This design was run with modified .lib files in place of the original ASAP7 PDK's. Gate delays, capacitances and power were changed (see the excerpt below), so these are not the results of the original ASAP7. The PDK's .lef, .gds and wire RC files are unchanged.

===== src/rtl/icache_refill_packer.sv =====
// Packs refill beats into one icache line and writes it through RAM port B with a bit mask;
// forwards fetch reads to port A and stalls a read that hits the line being written.
module icache_refill_packer #(
  parameter int ADDR_WIDTH = 7,
  parameter int DATA_WIDTH = 256,
  parameter int BEAT_WIDTH = 64
) (
  input  logic                  clk_i,
  input  logic                  rst_i,
  input  logic                  refill_valid_i,
  output logic                  refill_ready_o,
  input  logic [ADDR_WIDTH-1:0] refill_addr_i,
  input  logic [BEAT_WIDTH-1:0] refill_data_i,
  input  logic                  refill_last_i,
  input  logic                  flush_i,
  input  logic                  rd_req_i,
  input  logic [ADDR_WIDTH-1:0] rd_addr_i,
  output logic                  rd_ready_o,
  output logic                  rd_valid_o,
  output logic [DATA_WIDTH-1:0] rd_data_o,
  output logic                  ram_cea_o,
  output logic [ADDR_WIDTH-1:0] ram_aa_o,
  input  logic [DATA_WIDTH-1:0] ram_qa_i,
  output logic                  ram_ceb_o,
  output logic [ADDR_WIDTH-1:0] ram_ab_o,
  output logic [DATA_WIDTH-1:0] ram_db_o,
  output logic [DATA_WIDTH-1:0] ram_bwb_o
);

  localparam int BEATS = DATA_WIDTH / BEAT_WIDTH;
  localparam int CNT_W = $clog2(BEATS);

  typedef enum logic [1:0] {IDLE, FILL, WRITE} state_t;

  state_t                  state;
  logic [CNT_W-1:0]        cnt;
  logic [DATA_WIDTH-1:0]   line_buf;
  logic [DATA_WIDTH-1:0]   line_mask;
  logic [ADDR_WIDTH-1:0]   line_addr;
  logic                    beat_acc;
  logic                    beat_end;

  assign refill_ready_o = (state != WRITE) && !flush_i;
  assign beat_acc       = refill_valid_i && refill_ready_o;
  assign beat_end       = refill_last_i || (cnt == CNT_W'(BEATS - 1));

  assign rd_ready_o = !((state == WRITE) && (rd_addr_i == line_addr));
  assign ram_cea_o  = rd_req_i && rd_ready_o;
  assign ram_aa_o   = rd_addr_i;
  assign rd_data_o  = ram_qa_i;

  // Line registers feed port B directly; ram_ceb_o qualifies them for exactly one cycle.
  assign ram_ab_o  = line_addr;
  assign ram_db_o  = line_buf;
  assign ram_bwb_o = line_mask;

  always_ff @(posedge clk_i or posedge rst_i) begin
    if (rst_i) begin
      state      <= IDLE;
      cnt        <= '0;
      line_buf   <= '0;
      line_mask  <= '0;
      line_addr  <= '0;
      ram_ceb_o  <= 1'b0;
      rd_valid_o <= 1'b0;
    end else begin
      rd_valid_o <= ram_cea_o;
      ram_ceb_o  <= 1'b0;
      case (state)
        IDLE, FILL: begin
          if ((state == FILL) && flush_i) begin
            state     <= IDLE;
            cnt       <= '0;
            line_buf  <= '0;
            line_mask <= '0;
          end else if (beat_acc) begin
            line_buf[BEAT_WIDTH*int'(cnt) +: BEAT_WIDTH]  <= refill_data_i;
            line_mask[BEAT_WIDTH*int'(cnt) +: BEAT_WIDTH] <= '1;
            if (state == IDLE) line_addr <= refill_addr_i;
            if (beat_end) begin
              state     <= WRITE;
              ram_ceb_o <= 1'b1;
            end else begin
              state <= FILL;
              cnt   <= cnt + 1'b1;
            end
          end
        end
        WRITE: begin
          // Clear after the write so the next (possibly partial) line starts with an empty mask.
          state     <= IDLE;
          cnt       <= '0;
          line_buf  <= '0;
          line_mask <= '0;
        end
        default: state <= IDLE;
      endcase
    end
  end

endmodule


===== config.mk =====
export PLATFORM = asap7
export DESIGN_NAME = icache_refill_packer
export DESIGN_NICKNAME = d
export VERILOG_FILES = /design/src/rtl/icache_refill_packer.sv
export SDC_FILE = /design/constraint.sdc
export NUM_CORES = 1
export LEC_CHECK = 0
export BC_NLDM_LIB_FILES = /design/modified/asap7sc7p5t_AO_RVT_FF_nldm_211120.lib /design/modified/asap7sc7p5t_INVBUF_RVT_FF_nldm_220122.lib /design/modified/asap7sc7p5t_OA_RVT_FF_nldm_211120.lib /design/modified/asap7sc7p5t_SIMPLE_RVT_FF_nldm_211120.lib /design/modified/asap7sc7p5t_SEQ_RVT_FF_nldm_220123.lib
export BUFFER_PORTS_ARGS = -buffer_cell BUFx4_ASAP7_75t_R
export CAP_MARGIN = 20
export CORE_AREA = 1.5 1.5 37.5 37.7
export CORNER = BC
export DETAILED_ROUTE_END_ITERATION = 10
export DIE_AREA = 0 0 39 39.2
export REMOVE_ABC_BUFFERS = 1
export SETUP_SLACK_MARGIN = 10.0
export SLEW_MARGIN = 20
export SYNTH_ARGS = -nofsm -noshare
export SYNTH_HDL_FRONTEND = slang
export SYNTH_SLANG_ARGS = --single-unit

===== constraint.sdc =====
# times in ps, capacitances in fF
create_clock -name clk_i -period 1680 [get_ports clk_i]
set_input_delay 336 -clock clk_i [delete_from_list [all_inputs] [get_ports clk_i]]
set_output_delay 336 -clock clk_i [all_outputs]
set_load 0.5 [all_outputs]

===== asap7_excerpts/config.mk =====
# From asap7/config.mk (excerpt)
# The design's config.mk overrides what is set with ?=.
export DONT_USE_CELLS          = *x1p*_ASAP7* *xp*_ASAP7*
export DONT_USE_CELLS          += SDF* ICG*
export MIN_ROUTING_LAYER       ?= M2
export MIN_CLK_ROUTING_LAYER   ?= M4
export MAX_ROUTING_LAYER       ?= M7

===== asap7_excerpts/tech.lef =====
# From asap7/lef/asap7_tech_1x_201209.lef (excerpt)
LAYER M2
  TYPE ROUTING ;
  DIRECTION HORIZONTAL ;
  WIDTH 0.018 ;
  PITCH 0.045 0.036 ;
END M2
LAYER M3
  TYPE ROUTING ;
  DIRECTION VERTICAL ;
  PITCH 0.036 ;
  WIDTH 0.018 ;
END M3
LAYER M4
  TYPE ROUTING ;
  DIRECTION HORIZONTAL ;
  PITCH 0.048 ;
  WIDTH 0.024 ;
END M4
LAYER M5
  TYPE ROUTING ;
  DIRECTION VERTICAL ;
  PITCH 0.048 ;
  WIDTH 0.024 ;
END M5
LAYER M6
  TYPE ROUTING ;
  DIRECTION HORIZONTAL ;
  PITCH 0.064 ;
  WIDTH 0.032 ;
END M6
LAYER M7
  TYPE ROUTING ;
  DIRECTION VERTICAL ;
  PITCH 0.064 ;
  WIDTH 0.032 ;
  TYPE ROUTING ;
  DIRECTION VERTICAL ;
END M7
# From asap7/lef/asap7sc7p5t_28_R_1x_220121a.lef (excerpt)
SITE asap7sc7p5t
  CLASS CORE ;
  SIZE 0.054 BY 0.270 ;
END asap7sc7p5t

===== asap7_excerpts/setRC.tcl =====
# From asap7/setRC.tcl (excerpt)
# kohm/um and fF/um, for estimates until the routed wires are extracted.
set_layer_rc -layer M2 -resistance 4.62311E-02 -capacitance 1.84542E-01
set_layer_rc -layer M3 -resistance 3.63251E-02 -capacitance 1.53955E-01
set_layer_rc -layer M4 -resistance 2.03083E-02 -capacitance 1.89434E-01
set_layer_rc -layer M5 -resistance 1.93005E-02 -capacitance 1.71593E-01
set_layer_rc -layer M6 -resistance 1.18619E-02 -capacitance 1.76146E-01
set_layer_rc -layer M7 -resistance 1.25311E-02 -capacitance 1.47030E-01
set_wire_rc -signal -resistance 3.23151E-02 -capacitance 1.73323E-01
set_wire_rc -clock -resistance 5.13971E-02 -capacitance 1.44549E-01

===== asap7_excerpts/modified/cells.lib =====
/* modified .lib (not the original values) */
/* Excerpt of the modified library that the flow read. Cells: for some kinds of gate, the type with
   the most instances after synthesis of the first run. Some cells of the worst setup path after
   synthesis of the first run are included. Some of that path's arcs have their delay table, with
   only the index points near the path's slews and loads. Of an arc's conditions, only those that
   set its delay on the path are kept. Further tables are examples, with their first few index
   points only. Units and nominal conditions, the same in each file, are given once. Everything else
   is left out. */
/* /design/modified/asap7sc7p5t_AO_RVT_FF_nldm_211120.lib (modified) */
library (asap7sc7p5t_AO_RVT_FF_nldm_211120) {
  delay_model : table_lookup;
  capacitive_load_unit (1,ff);
  leakage_power_unit : "1pW";
  time_unit : "1ps";
  voltage_unit : "1V";
  input_threshold_pct_fall : 50;
  input_threshold_pct_rise : 50;
  nom_voltage : 0.77;
  output_threshold_pct_fall : 50;
  output_threshold_pct_rise : 50;
  slew_lower_threshold_pct_fall : 10;
  slew_lower_threshold_pct_rise : 10;
  slew_upper_threshold_pct_fall : 90;
  slew_upper_threshold_pct_rise : 90;
  lu_table_template (delay_template_7x7_x1) {
    variable_1 : input_net_transition;
    variable_2 : total_output_net_capacitance;
  }
  power_lut_template (power_template_7x7_x1) {
    variable_1 : input_transition_time;
    variable_2 : total_output_net_capacitance;
  }
  cell (AO32x1_ASAP7_75t_R) {
    area : 0.11664;
    leakage_power () {
      value : 85.9123;
    }
    pin (Y) {
      direction : output;
      function : "(A1 * A2 * A3) + (B1 * B2)";
      max_capacitance : 46.08;
      timing () {
        related_pin : "A1";
        timing_sense : positive_unate;
        timing_type : combinational;
        cell_rise (delay_template_7x7_x1) {
          index_1 ("5, 10, 20");
          index_2 ("0.72, 1.44, 2.88");
          values ( \
            "19.9124, 23.0902, 28.5035", \
            "21.5202, 24.691, 30.1138", \
            "24.7527, 27.9181, 33.3493" \
          );
        }
      }
      internal_power () {
        related_pin : "B2";
        when : "(!A1 * !A2 * !A3 * B1)";
        rise_power (power_template_7x7_x1) {
          index_1 ("5, 10");
          index_2 ("0.72, 1.44, 2.88");
          values ( \
            "0.221216, 0.229264, 0.238396", \
            "0.214921, 0.222406, 0.231469" \
          );
        }
      }
    }
    pin (A1) {
      direction : input;
      capacitance : 0.58373;
    }
    pin (A2) {
      direction : input;
      capacitance : 0.493224;
    }
    pin (A3) {
      direction : input;
      capacitance : 0.54332;
    }
    pin (B1) {
      direction : input;
      capacitance : 0.510204;
    }
    pin (B2) {
      direction : input;
      capacitance : 0.465243;
    }
  }
}
/* /design/modified/asap7sc7p5t_INVBUF_RVT_FF_nldm_220122.lib (modified) */
library (asap7sc7p5t_INVBUF_RVT_FF_nldm_211120) {
  lu_table_template (delay_template_7x7_x1) {
    variable_1 : input_net_transition;
    variable_2 : total_output_net_capacitance;
  }
  power_lut_template (power_template_7x7_x1) {
    variable_1 : input_transition_time;
    variable_2 : total_output_net_capacitance;
  }
  cell (BUFx2_ASAP7_75t_R) {
    area : 0.0729;
    leakage_power () {
      value : 60.0152;
    }
    pin (Y) {
      direction : output;
      function : "A";
      max_capacitance : 92.16;
      timing () {
        related_pin : "A";
        timing_sense : positive_unate;
        timing_type : combinational;
        cell_rise (delay_template_7x7_x1) {
          index_1 ("5, 10, 20");
          index_2 ("1.44, 2.88");
          values ( \
            "13.988, 16.5089", \
            "15.6688, 18.1833", \
            "18.6474, 21.1462" \
          );
        }
      }
      internal_power () {
        related_pin : "A";
        rise_power (power_template_7x7_x1) {
          index_1 ("5, 10");
          index_2 ("1.44, 2.88");
          values ( \
            "0.342467, 0.358095", \
            "0.332216, 0.345824" \
          );
        }
      }
    }
    pin (A) {
      direction : input;
      capacitance : 0.507797;
    }
  }
  cell (INVx1_ASAP7_75t_R) {
    area : 0.04374;
    leakage_power () {
      value : 23.4837;
    }
    pin (Y) {
      direction : output;
      function : "!A";
      max_capacitance : 46.08;
      timing () {
        related_pin : "A";
        timing_sense : negative_unate;
        timing_type : combinational;
        cell_rise (delay_template_7x7_x1) {
          index_1 ("5, 10, 20");
          index_2 ("0.72, 1.44, 2.88");
          values ( \
            "4.06697, 5.61338, 8.64149", \
            "5.22433, 6.9302, 9.94468", \
            "6.86221, 9.12813, 12.6987" \
          );
        }
      }
    }
    pin (A) {
      direction : input;
      capacitance : 0.765762;
    }
  }
}
/* /design/modified/asap7sc7p5t_OA_RVT_FF_nldm_211120.lib (modified) */
library (asap7sc7p5t_OA_RVT_FF_nldm_211120) {
  lu_table_template (delay_template_7x7_x1) {
    variable_1 : input_net_transition;
    variable_2 : total_output_net_capacitance;
  }
  cell (OA21x2_ASAP7_75t_R) {
    area : 0.10206;
    leakage_power () {
      value : 86.4269;
    }
    pin (Y) {
      direction : output;
      function : "(A1 * B) + (A2 * B)";
      max_capacitance : 92.16;
      timing () {
        related_pin : "A1";
        timing_sense : positive_unate;
        timing_type : combinational;
        cell_rise (delay_template_7x7_x1) {
          index_1 ("5, 10, 20");
          index_2 ("1.44, 2.88");
          values ( \
            "13.5709, 15.7666", \
            "14.839, 17.0352", \
            "17.2702, 19.4438" \
          );
        }
      }
    }
    pin (A1) {
      direction : input;
      capacitance : 0.711111;
    }
    pin (A2) {
      direction : input;
      capacitance : 0.745763;
    }
    pin (B) {
      direction : input;
      capacitance : 0.731769;
    }
  }
}
/* /design/modified/asap7sc7p5t_SIMPLE_RVT_FF_nldm_211120.lib (modified) */
library (asap7sc7p5t_SIMPLE_RVT_FF_nldm_250407) {
  lu_table_template (delay_template_7x7) {
    variable_1 : input_net_transition;
    variable_2 : total_output_net_capacitance;
  }
  cell (AND2x2_ASAP7_75t_R) {
    area : 0.08748;
    cell_leakage_power : 66.7143;
    leakage_power () {
      value : 66.7143;
    }
    pin (Y) {
      direction : output;
      function : "(A * B)";
      max_capacitance : 92.16;
      timing () {
        related_pin : "B";
        timing_sense : positive_unate;
        timing_type : combinational;
        cell_fall (delay_template_7x7) {
          index_1 ("10, 20");
          index_2 ("1.44, 2.88, 5.76");
          values ( \
            "13.7029, 15.6771, 19.0421", \
            "16.5172, 18.478, 21.8578" \
          );
        }
      }
    }
    pin (A) {
      direction : input;
      capacitance : 0.480698;
    }
    pin (B) {
      direction : input;
      capacitance : 0.490459;
    }
  }
  cell (NAND2x1_ASAP7_75t_R) {
    area : 0.08748;
    cell_leakage_power : 69.3717;
    leakage_power () {
      value : 69.3717;
    }
    pin (Y) {
      direction : output;
      function : "(!A) + (!B)";
      max_capacitance : 46.08;
      timing () {
        related_pin : "A";
        timing_sense : negative_unate;
        timing_type : combinational;
        cell_rise (delay_template_7x7) {
          index_1 ("5, 10");
          index_2 ("0.72, 1.44, 2.88");
          values ( \
            "5.27336, 6.6349, 9.28152", \
            "6.38791, 7.75758, 10.4222" \
          );
        }
      }
    }
    pin (A) {
      direction : input;
      capacitance : 1.1653;
    }
    pin (B) {
      direction : input;
      capacitance : 1.16699;
    }
  }
  cell (NOR2x1_ASAP7_75t_R) {
    area : 0.08748;
    cell_leakage_power : 38.5332;
    leakage_power () {
      value : 38.5332;
    }
    pin (Y) {
      direction : output;
      function : "(!A * !B)";
      max_capacitance : 46.08;
      timing () {
        related_pin : "A";
        timing_sense : negative_unate;
        timing_type : combinational;
        cell_rise (delay_template_7x7) {
          index_1 ("5, 10, 20");
          index_2 ("0.72, 1.44, 2.88");
          values ( \
            "6.93307, 8.86336, 12.6387", \
            "8.1784, 10.1703, 13.9646", \
            "9.78279, 12.1577, 16.3737" \
          );
        }
      }
    }
    pin (A) {
      direction : input;
      capacitance : 0.936918;
    }
    pin (B) {
      direction : input;
      capacitance : 0.949603;
    }
  }
  cell (OR4x1_ASAP7_75t_R) {
    area : 0.10206;
    cell_leakage_power : 100.386;
    leakage_power () {
      value : 100.386;
    }
    pin (Y) {
      direction : output;
      function : "(A) + (B) + (C) + (D)";
      max_capacitance : 46.08;
      timing () {
        related_pin : "D";
        timing_sense : positive_unate;
        timing_type : combinational;
        cell_fall (delay_template_7x7) {
          index_1 ("5, 10, 20");
          index_2 ("0.72, 1.44");
          values ( \
            "27.5156, 30.6235", \
            "28.3742, 31.4798", \
            "30.0009, 33.1151" \
          );
        }
      }
    }
    pin (A) {
      direction : input;
      capacitance : 0.729192;
    }
    pin (B) {
      direction : input;
      capacitance : 0.681146;
    }
    pin (C) {
      direction : input;
      capacitance : 0.679691;
    }
    pin (D) {
      direction : input;
      capacitance : 0.699792;
    }
  }
  cell (TIEHIx1_ASAP7_75t_R) {
    area : 0.04374;
    cell_leakage_power : 0.968628;
    leakage_power () {
      value : 0.968628;
    }
    pin (H) {
      direction : output;
      function : "1";
    }
  }
  cell (XNOR2x2_ASAP7_75t_R) {
    area : 0.16038;
    cell_leakage_power : 145.103;
    leakage_power () {
      value : 145.103;
    }
    pin (Y) {
      direction : output;
      function : "(A * B) + (!A * !B)";
      max_capacitance : 92.16;
      timing () {
        related_pin : "B";
        timing_sense : negative_unate;
        timing_type : combinational;
        when : "!A";
        cell_fall (delay_template_7x7) {
          index_1 ("5, 10");
          index_2 ("1.44, 2.88, 5.76");
          values ( \
            "22.5952, 24.9823, 28.8932", \
            "23.6993, 26.0817, 29.9921" \
          );
        }
      }
    }
    pin (A) {
      direction : input;
      capacitance : 1.23375;
    }
    pin (B) {
      direction : input;
      capacitance : 1.15635;
    }
  }
}
/* /design/modified/asap7sc7p5t_SEQ_RVT_FF_nldm_220123.lib (modified) */
library (asap7sc7p5t_SEQ_RVT_FF_nldm_220123) {
  lu_table_template (delay_template_7x7) {
    variable_1 : input_net_transition;
    variable_2 : total_output_net_capacitance;
  }
  power_lut_template (passive_power_template_7x1) {
    variable_1 : input_transition_time;
  }
  cell (DFFASRHQNx1_ASAP7_75t_R) {
    area : 0.37908;
    leakage_power () {
      value : 209.738;
    }
    pin (QN) {
      direction : output;
      function : "IQN";
      max_capacitance : 46.08;
      timing () {
        related_pin : "CLK";
        timing_sense : non_unate;
        timing_type : rising_edge;
        cell_rise (delay_template_7x7) {
          index_1 ("5, 10");
          index_2 ("0.72, 1.44, 2.88");
          values ( \
            "25.4913, 27.9283, 31.9507", \
            "26.5367, 28.9807, 33.005" \
          );
        }
      }
    }
    pin (CLK) {
      direction : input;
      capacitance : 0.523278;
      internal_power () {
        when : "(!D * !RESETN * !SETN * !QN)";
        rise_power (passive_power_template_7x1) {
          index_1 ("5, 10");
          values ( \
            "0.46161, 0.454931" \
          );
        }
      }
    }
    pin (D) {
      direction : input;
      capacitance : 0.648366;
    }
    pin (RESETN) {
      direction : input;
      capacitance : 0.835025;
    }
    pin (SETN) {
      direction : input;
      capacitance : 1.21104;
    }
    ff (IQN,IQNN) {
      clear : "!SETN";
      clocked_on : "CLK";
      next_state : "!D";
      preset : "!RESETN";
    }
  }
}

# results with the modified .lib
### The excerpt's cells in the synthesized netlist of the first run

Instances and area:

| cell | count | total area (µm²) |
|---|---|---|
| BUFx2 | 593 | 43.230 |
| INVx1 | 276 | 12.072 |
| DFFASRHQNx1 | 273 | 103.489 |
| AO32x1 | 256 | 29.860 |
| NAND2x1 | 10 | 0.875 |
| OA21x2 | 8 | 0.816 |
| AND2x2 | 6 | 0.525 |
| XNOR2x2 | 5 | 0.802 |
| OR4x1 | 4 | 0.408 |
| NOR2x1 | 2 | 0.175 |
| TIEHIx1 | 1 | 0.044 |
| types not in the excerpt (14) | 40 | 4.578 |
| all cells | 1474 | 196.874 |

### Cell delays on the worst setup path before layout of the first run

No wires, ideal clock.

| launch | value |
|---|---|
| path type | input port to output port |
| arrival at the input port | 336.0 ps |

Arcs:

| cell | timing arc | edge in and out | input slew (ps) | fanout | output load (fF) | cell delay (ps) | arrival at the output (ps) |
|---|---|---|---|---|---|---|---|
| XNOR2x2 | B->Y | rise->fall | 0.0 | 1 | 0.70 | 20.3 | 356.3 |
| OR4x1 | D->Y | fall->fall | 6.2 | 1 | 0.70 | 27.6 | 383.9 |
| OR4x1 | D->Y | fall->fall | 10.6 | 2 | 0.99 | 29.6 | 413.5 |
| AND2x2 | B->Y | fall->fall | 12.2 | 2 | 1.15 | 13.9 | 427.5 |

| at the end point | value |
|---|---|
| arrival | 427.5 ps |
| required time | 1344.0 ps |
| setup slack | 916.5 ps |

# results with the modified .lib
==> flow_summary.yaml, run 1 <==
placed_design:
  placement.cell_area_um2: 239
  place.gp.congestion: 0.864
  dp_slack_ps: 875
  io_buffer_count: 614
  dp_hpwl_um: 14900
timing:
  relSlewSlack: 0.332
  hold-worst-slack_ps: 32.6
  setup_ws_ps: 874
  final.min_clock_period_ps: 806
  rsz0062_at_grt: "no"
  min_period_over_period: 0.480
  worstMarginPinSlew_ps: 214
  setup_tns_ps: 0
  finalHoldViolations: 0
  fmax_ghz: 1.24
  clock_skew_ps: 7.99
  slew_viol_final: 0
  setup_viol: 0
synth:
  yosysWarnings: 1
  synthXorXnorAreaFrac: 0.00407
  synthesis.area_um2: 197
  synth.avg_cell_area_um2: 0.134
  synth_compound_area_frac: 0.167
  synth_seq_cells: 273
  ys.flop_type: "DFFASRHQNx1"
  synthSimpleGateAreaFrac: 0.0143
  synthAdderAreaFrac: 0
  ys_async_sr_fraction: 1.00
  synth_seq_area_share: 0.526
  synth_cell_types: 25
  synth_comb_area_leader: "buffers and inverters"
  synthCells: 1474
min_path:
  whs_path_depth: 1
  worstHoldPathType: "reg -> reg"
  min_from: "ram_bwb_o[127]$_DFFE_PP0P_"
  whs_endpoint: "ram_bwb_o[127]$_DFFE_PP0P_"
clock_network:
  clock_path_buffers: 3
  clock_latency_ps: 79
  clk_pin_slew_ps: 16
  holdBufCountCts: 0
  cts_tree: "done"
  cts-root-buf: "BUFx8"
  cts_buffers: 19
  cts_resized: 0
  htree_levels: 1
  cts_setup_buffers: 0
  clkSinkCount: 273
critical_path:
  crit_buf_inv: 2
  cp_cell_sequence: "BUFx4 -> XNOR2x2 -> OR4x1 -> OR4x1 -> AND2x2 -> BUFx4"
  cp_data_required_time_ps: 1344
  r2r-start: "state[1]$_DFFE_PP0P_"
  r2r_slack_ps: 1303
  slowest_stage: "OR4x1"
  startpoint_type: "input port"
  path_max_fanout: 2
  crit_family: "simple AND/OR/NAND/NOR gates"
  critPathKind: "in -> out"
  critPathMaxStageDelay_ps: 31
  regToRegEndpoint: "ram_db_o[16]$_DFFE_PP0P_"
  end_kind: "output pin"
  worstPathArrival_ps: 470
  worstRegToRegCells: 5
floorplanning:
  io_pins: 1127
  rows: 133
  fp.dieH_um: 39.2
  dieArea_um2: 1530
  die_w_um: 39
  start_util: 0.152
  core-area_um2: 1290
detailed_routing:
  routedWlPerCell_um: 7.79
  dr.first_iter.drc_count: 454
  ant_nets: 0
  num_vias: 15600
  drc: 0
  avgViaCountPerCell: 7.27
  drt_first_pass_iters: 5
  wl_um: 16700
global_route:
  grt_pass1_vias: 13100
  grt_pass1_wl_um: 19300
  globalRouteTotalUtil: 0.125
  grt_overflow: 0
  grt_max_degree: 118
final_layout:
  nets: 2136
  num_antenna_cells: 0
  syn2layout_area_growth_pct: 25.9
  final_cell_area_um2: 248
  layout_commonest_cell: "BUFx4"
  nFillCells: 5128
  fin_util: 0.192
  mostFrequentLayoutCells: "617 x BUFx4, 275 x INVx1, 273 x DFFASRHQNx1, 273 x TIEHIx1, 256 x AO32x1"
  final_layout_size_suffix_gt1_frac: 0.385
power_and_ir_drop:
  power_frac_clock: 0.176
  powerDensity_nw_per_um2: 6080
  irDropWorstVdd_mv: 1.59
  switching_power_uw: 342
  p_int_mw: 1.17
  p_sw_frac: 0.227
  p_comb_frac: 0.522
  total_leakage_power_nw: 99.9
  p_seq_frac: 0.303
outcome:
  status: "finished, final reports clean"
run:
  maxCapViolCount: 0
power by group through the flow:
stage	Sequential [mW]	Clock (mW)	Combinational (mW)
floorplan	0.465	0	0.216
global placement	0.464	0	0.823
detailed placement	0.465	0	0.806
CTS	0.457	0.265	0.808
global route	0.460	0.273	0.815
finish	0.457	0.265	0.786
metrics by stage:
step | cells | power, mW
2_1_floorplan | 1141 | 0.681
3_3_place_gp | 2101 | 1.29
3_5_place_dp | 2104 | 1.27
4_1_cts | 2138 | 1.53
5_1_grt | 2142 | 1.55
6_report | 2142 | 1.51
cells in the mapped netlist, types with 2 or more instances:
library cell / count / area share
AO221x1: 2 / 0.0015
XNOR2x2: 5 / 0.0041
BUFx6f: 7 / 0.0052
OA211x2: 5 / 0.0030
OAI21x1: 3 / 0.0018
AND4x1: 3 / 0.0016
NAND2x1: 10 / 0.0044
BUFx3: 5 / 0.0022
BUFx2: 593 / 0.22
OR4x1: 4 / 0.0021
AND3x1: 5 / 0.0022
AND2x2: 6 / 0.0027
OA21x2: 8 / 0.0041
AO32x1: 256 / 0.15
INVx1: 276 / 0.061
AOI21x1: 4 / 0.0024
NOR2x1: 2 / 0.00089
DFFASRHQNx1: 273 / 0.53
final cells by class:
type / count / area [um2] / area share
multi-input cells: 318 / 36.6 / 0.148
clock buffers: 23 / 6.08 / 0.0245
clock inverters: 11 / 1.92 / 0.00776
flip-flops and latches: 273 / 103 / 0.417
well taps: 333 / 9.71 / 0.0392
tie cells: 273 / 11.9 / 0.0482
repair buffers: 634 / 66.0 / 0.266
inverters: 277 / 12.2 / 0.0490
per-layer routing:
| metal | routed length [um] | vias to the layer above | GRT usage |
|---|---|---|---|
| M1 | - | 4746 | - |
| M4 | 3490 | 814 | 0.132 |
| M6 | 161 | 126 | 0.0118 |
| M2 | 2330 | 7983 | 0.107 |
| M7 | 1460 | - | 0.0916 |
| M3 | 2600 | 1781 | 0.0793 |
| M5 | 6640 | 122 | 0.298 |
state kept, by name (all words and copies together), names as in the netlist:
register	cells
ram_db_o	256
ram_ab_o	7
ram_bwb_o	4
cnt	2
state	2
ram_ceb_o	1
rd_valid_o	1
logic make-up after synthesis:
group                     Yosys count
xor gates and xnor gates            5
and+or+nand+nor                    31
AOI/OAI and AO/OA                 282
other                               1
DFF                               273
buffers and inverters             882
how the worst max path moves through the flow:
stage	slack, ps	start	depth (start not counted)	end
floorplan	904	flush_i	4	ram_db_o[0]$_DFFE_PP0P_
global placement	874	rd_addr_i[6]	6	ram_cea_o
detailed placement	875	rd_addr_i[6]	6	ram_cea_o
CTS	874	rd_addr_i[6]	6	ram_cea_o
global route	871	rd_addr_i[6]	6	ram_cea_o
finish	874	rd_addr_i[6]	6	ram_cea_o
(Power assumes the default switching activity.)
==> run 2: changes to the inputs <==
- CORE_AREA: 1.5 1.5 37.5 37.7 -> 1.5 1.5 37 37.2
- DIE_AREA: 0 0 39 39.2 -> 0 0 38.5 38.7
- clock period: 1680 -> 810 ps (I/O delays scaled with it)
# results with the modified .lib
==> flow_summary.yaml, run 2 (same netlist as run 1, synthesis figures left out) <==
detailed_routing:
  drt_first_pass_iters: 4
  wl_um: 15800
  drc: 0
  ant_nets: 0
  avgViaCountPerCell: 7.18
  num_vias: 15400
  dr.first_iter.drc_count: 454
  routedWlPerCell_um: 7.35
clock_network:
  clock_path_buffers: 3
  cts_resized: 0
  holdBufCountCts: 0
  clock_latency_ps: 76
  clkSinkCount: 273
  clk_pin_slew_ps: 15
  cts_tree: "done"
  cts_buffers: 19
  htree_levels: 1
  cts-root-buf: "BUFx8"
  cts_setup_buffers: 0
power_and_ir_drop:
  total_leakage_power_nw: 102
  powerDensity_nw_per_um2: 12600
  irDropWorstVdd_mv: 2.79
floorplanning:
  rows: 131
  core-area_um2: 1250
  dieArea_um2: 1490
  fp.dieH_um: 38.7
  die_w_um: 38.5
  io_pins: 1127
  start_util: 0.157
critical_path:
  crit_family: "simple AND/OR/NAND/NOR gates"
  cp_data_required_time_ps: 648
  path_max_fanout: 2
  startpoint_type: "input port"
  critPathMaxStageDelay_ps: 31
  cp_cell_sequence: "BUFx4 -> XNOR2x2 -> OR4x1 -> OR4x1 -> AND2x2 -> BUFx4"
  worstPathArrival_ps: 296
  crit_buf_inv: 2
  end_kind: "output pin"
  critPathKind: "in -> out"
  slowest_stage: "OR4x1"
final_layout:
  stdcell_count: 2145
  nets: 2144
  nFillCells: 5025
  final_layout_size_suffix_gt1_frac: 0.387
  layout_commonest_cell: "BUFx4"
  syn2layout_area_growth_pct: 26.7
  mostFrequentLayoutCells: "618 x BUFx4, 275 x INVx1, 273 x DFFASRHQNx1, 273 x TIEHIx1, 256 x AO32x1"
  num_antenna_cells: 0
  final_cell_area_um2: 249
  largest_reg_flops: 256
  multi_input_area_um2: 36.6
  ff_latch_area_um2: 103
timing:
  relSlewSlack: 0.266
  fmax_ghz: 2.18
  clock_skew_ps: 7.79
  final.min_clock_period_ps: 458
  rsz0062_at_grt: "no"
  worstMarginPinSlew_ps: 235
  slew_viol_final: 0
  setup_tns_ps: 0
  min_period_over_period: 0.565
  setup_viol: 0
  finalHoldViolations: 0
global_route:
  globalRouteTotalUtil: 0.121
  grt_pass1_vias: 13000
  grt_overflow: 0
  grt_max_degree: 110
  grt_pass1_wl_um: 18400
placed_design:
  dp_hpwl_um: 13900
  dp_cells: 2100
  placement.cell_area_um2: 239
  io_buffer_count: 614
  place.gp.congestion: 0.789
run:
  maxCapViolCount: 0
outcome:
  status: "finished, final reports clean"
min_path:
  worstHoldPathType: "reg -> reg"
-- run 2: area by class of cell --
| class | instances | share of cell area |
|---|---|---|
| multi-input cells | 318 | 0.147 |
| clock buffers | 25 | 0.0253 |
| flip-flops and latches | 273 | 0.415 |
| repair buffers | 642 | 0.274 |
| well taps | 328 | 0.0383 |
| tie cells | 273 | 0.0479 |
| inverters | 277 | 0.0488 |
| clock inverters | 9 | 0.00415 |
-- run 2: path summary, 6_finish.rpt --
check / from / endpoint / slack [ps] / cells past startpoint
worst min register to register: ram_bwb_o[127]$_DFFE_PP0P_ / ram_bwb_o[127]$_DFFE_PP0P_ / 32 / 1
worst min-delay path: ram_bwb_o[127]$_DFFE_PP0P_ / ram_bwb_o[127]$_DFFE_PP0P_ / 32 / 1
worst max register to register: state[1]$_DFFE_PP0P_ / ram_db_o[155]$_DFFE_PP0P_ / 499 / 4
min in group asynchronous: rst_i / ram_db_o[255]$_DFFE_PP0P_ / 110 / 2
max in group asynchronous: rst_i / ram_db_o[242]$_DFFE_PP0P_ / 557 / 3
worst max-delay path: rd_addr_i[1] / ram_cea_o / 352 / 6
-- run 2: power breakdown --
part / switching, mW / internal, mW
Sequential: 0.0618 / 0.884
Clock: 0.203 / 0.338
Combinational: 0.432 / 1.21
Total: 0.697 / 2.43
-- run 2: per-stage QoR --
step | total power, mW | setup slack (ps) | hold slack, ps | util
final | 3.13 | 352 | 31.8 | 0.199
after detailed placement | 2.65 | 353 | 31.5 | 0.190
after CTS | 3.18 | 352 | 32.1 | 0.196
after floorplan | 1.41 | 208 | 30.3 | -
after global routing | 3.22 | 350 | 32.7 | 0.199
after global placement | 2.68 | 349 | 31.2 | 0.189
-- run 2: per-layer routing --
layer	wire length, um	track usage	up-vias
M4	3390	0.131	800
M3	2880	0.0906	1719
M7	1190	0.0774	-
M5	5970	0.275	130
M1	-	-	4762
M6	111	0.00672	92
M2	2230	0.106	7889
-- run 2: worst register-to-register path: stages (launching register included) --
cell	delay, ps
DFFASRHQNx1	49
BUFx3	41
AND3x1	63
BUFx3	49
AO32x1	95
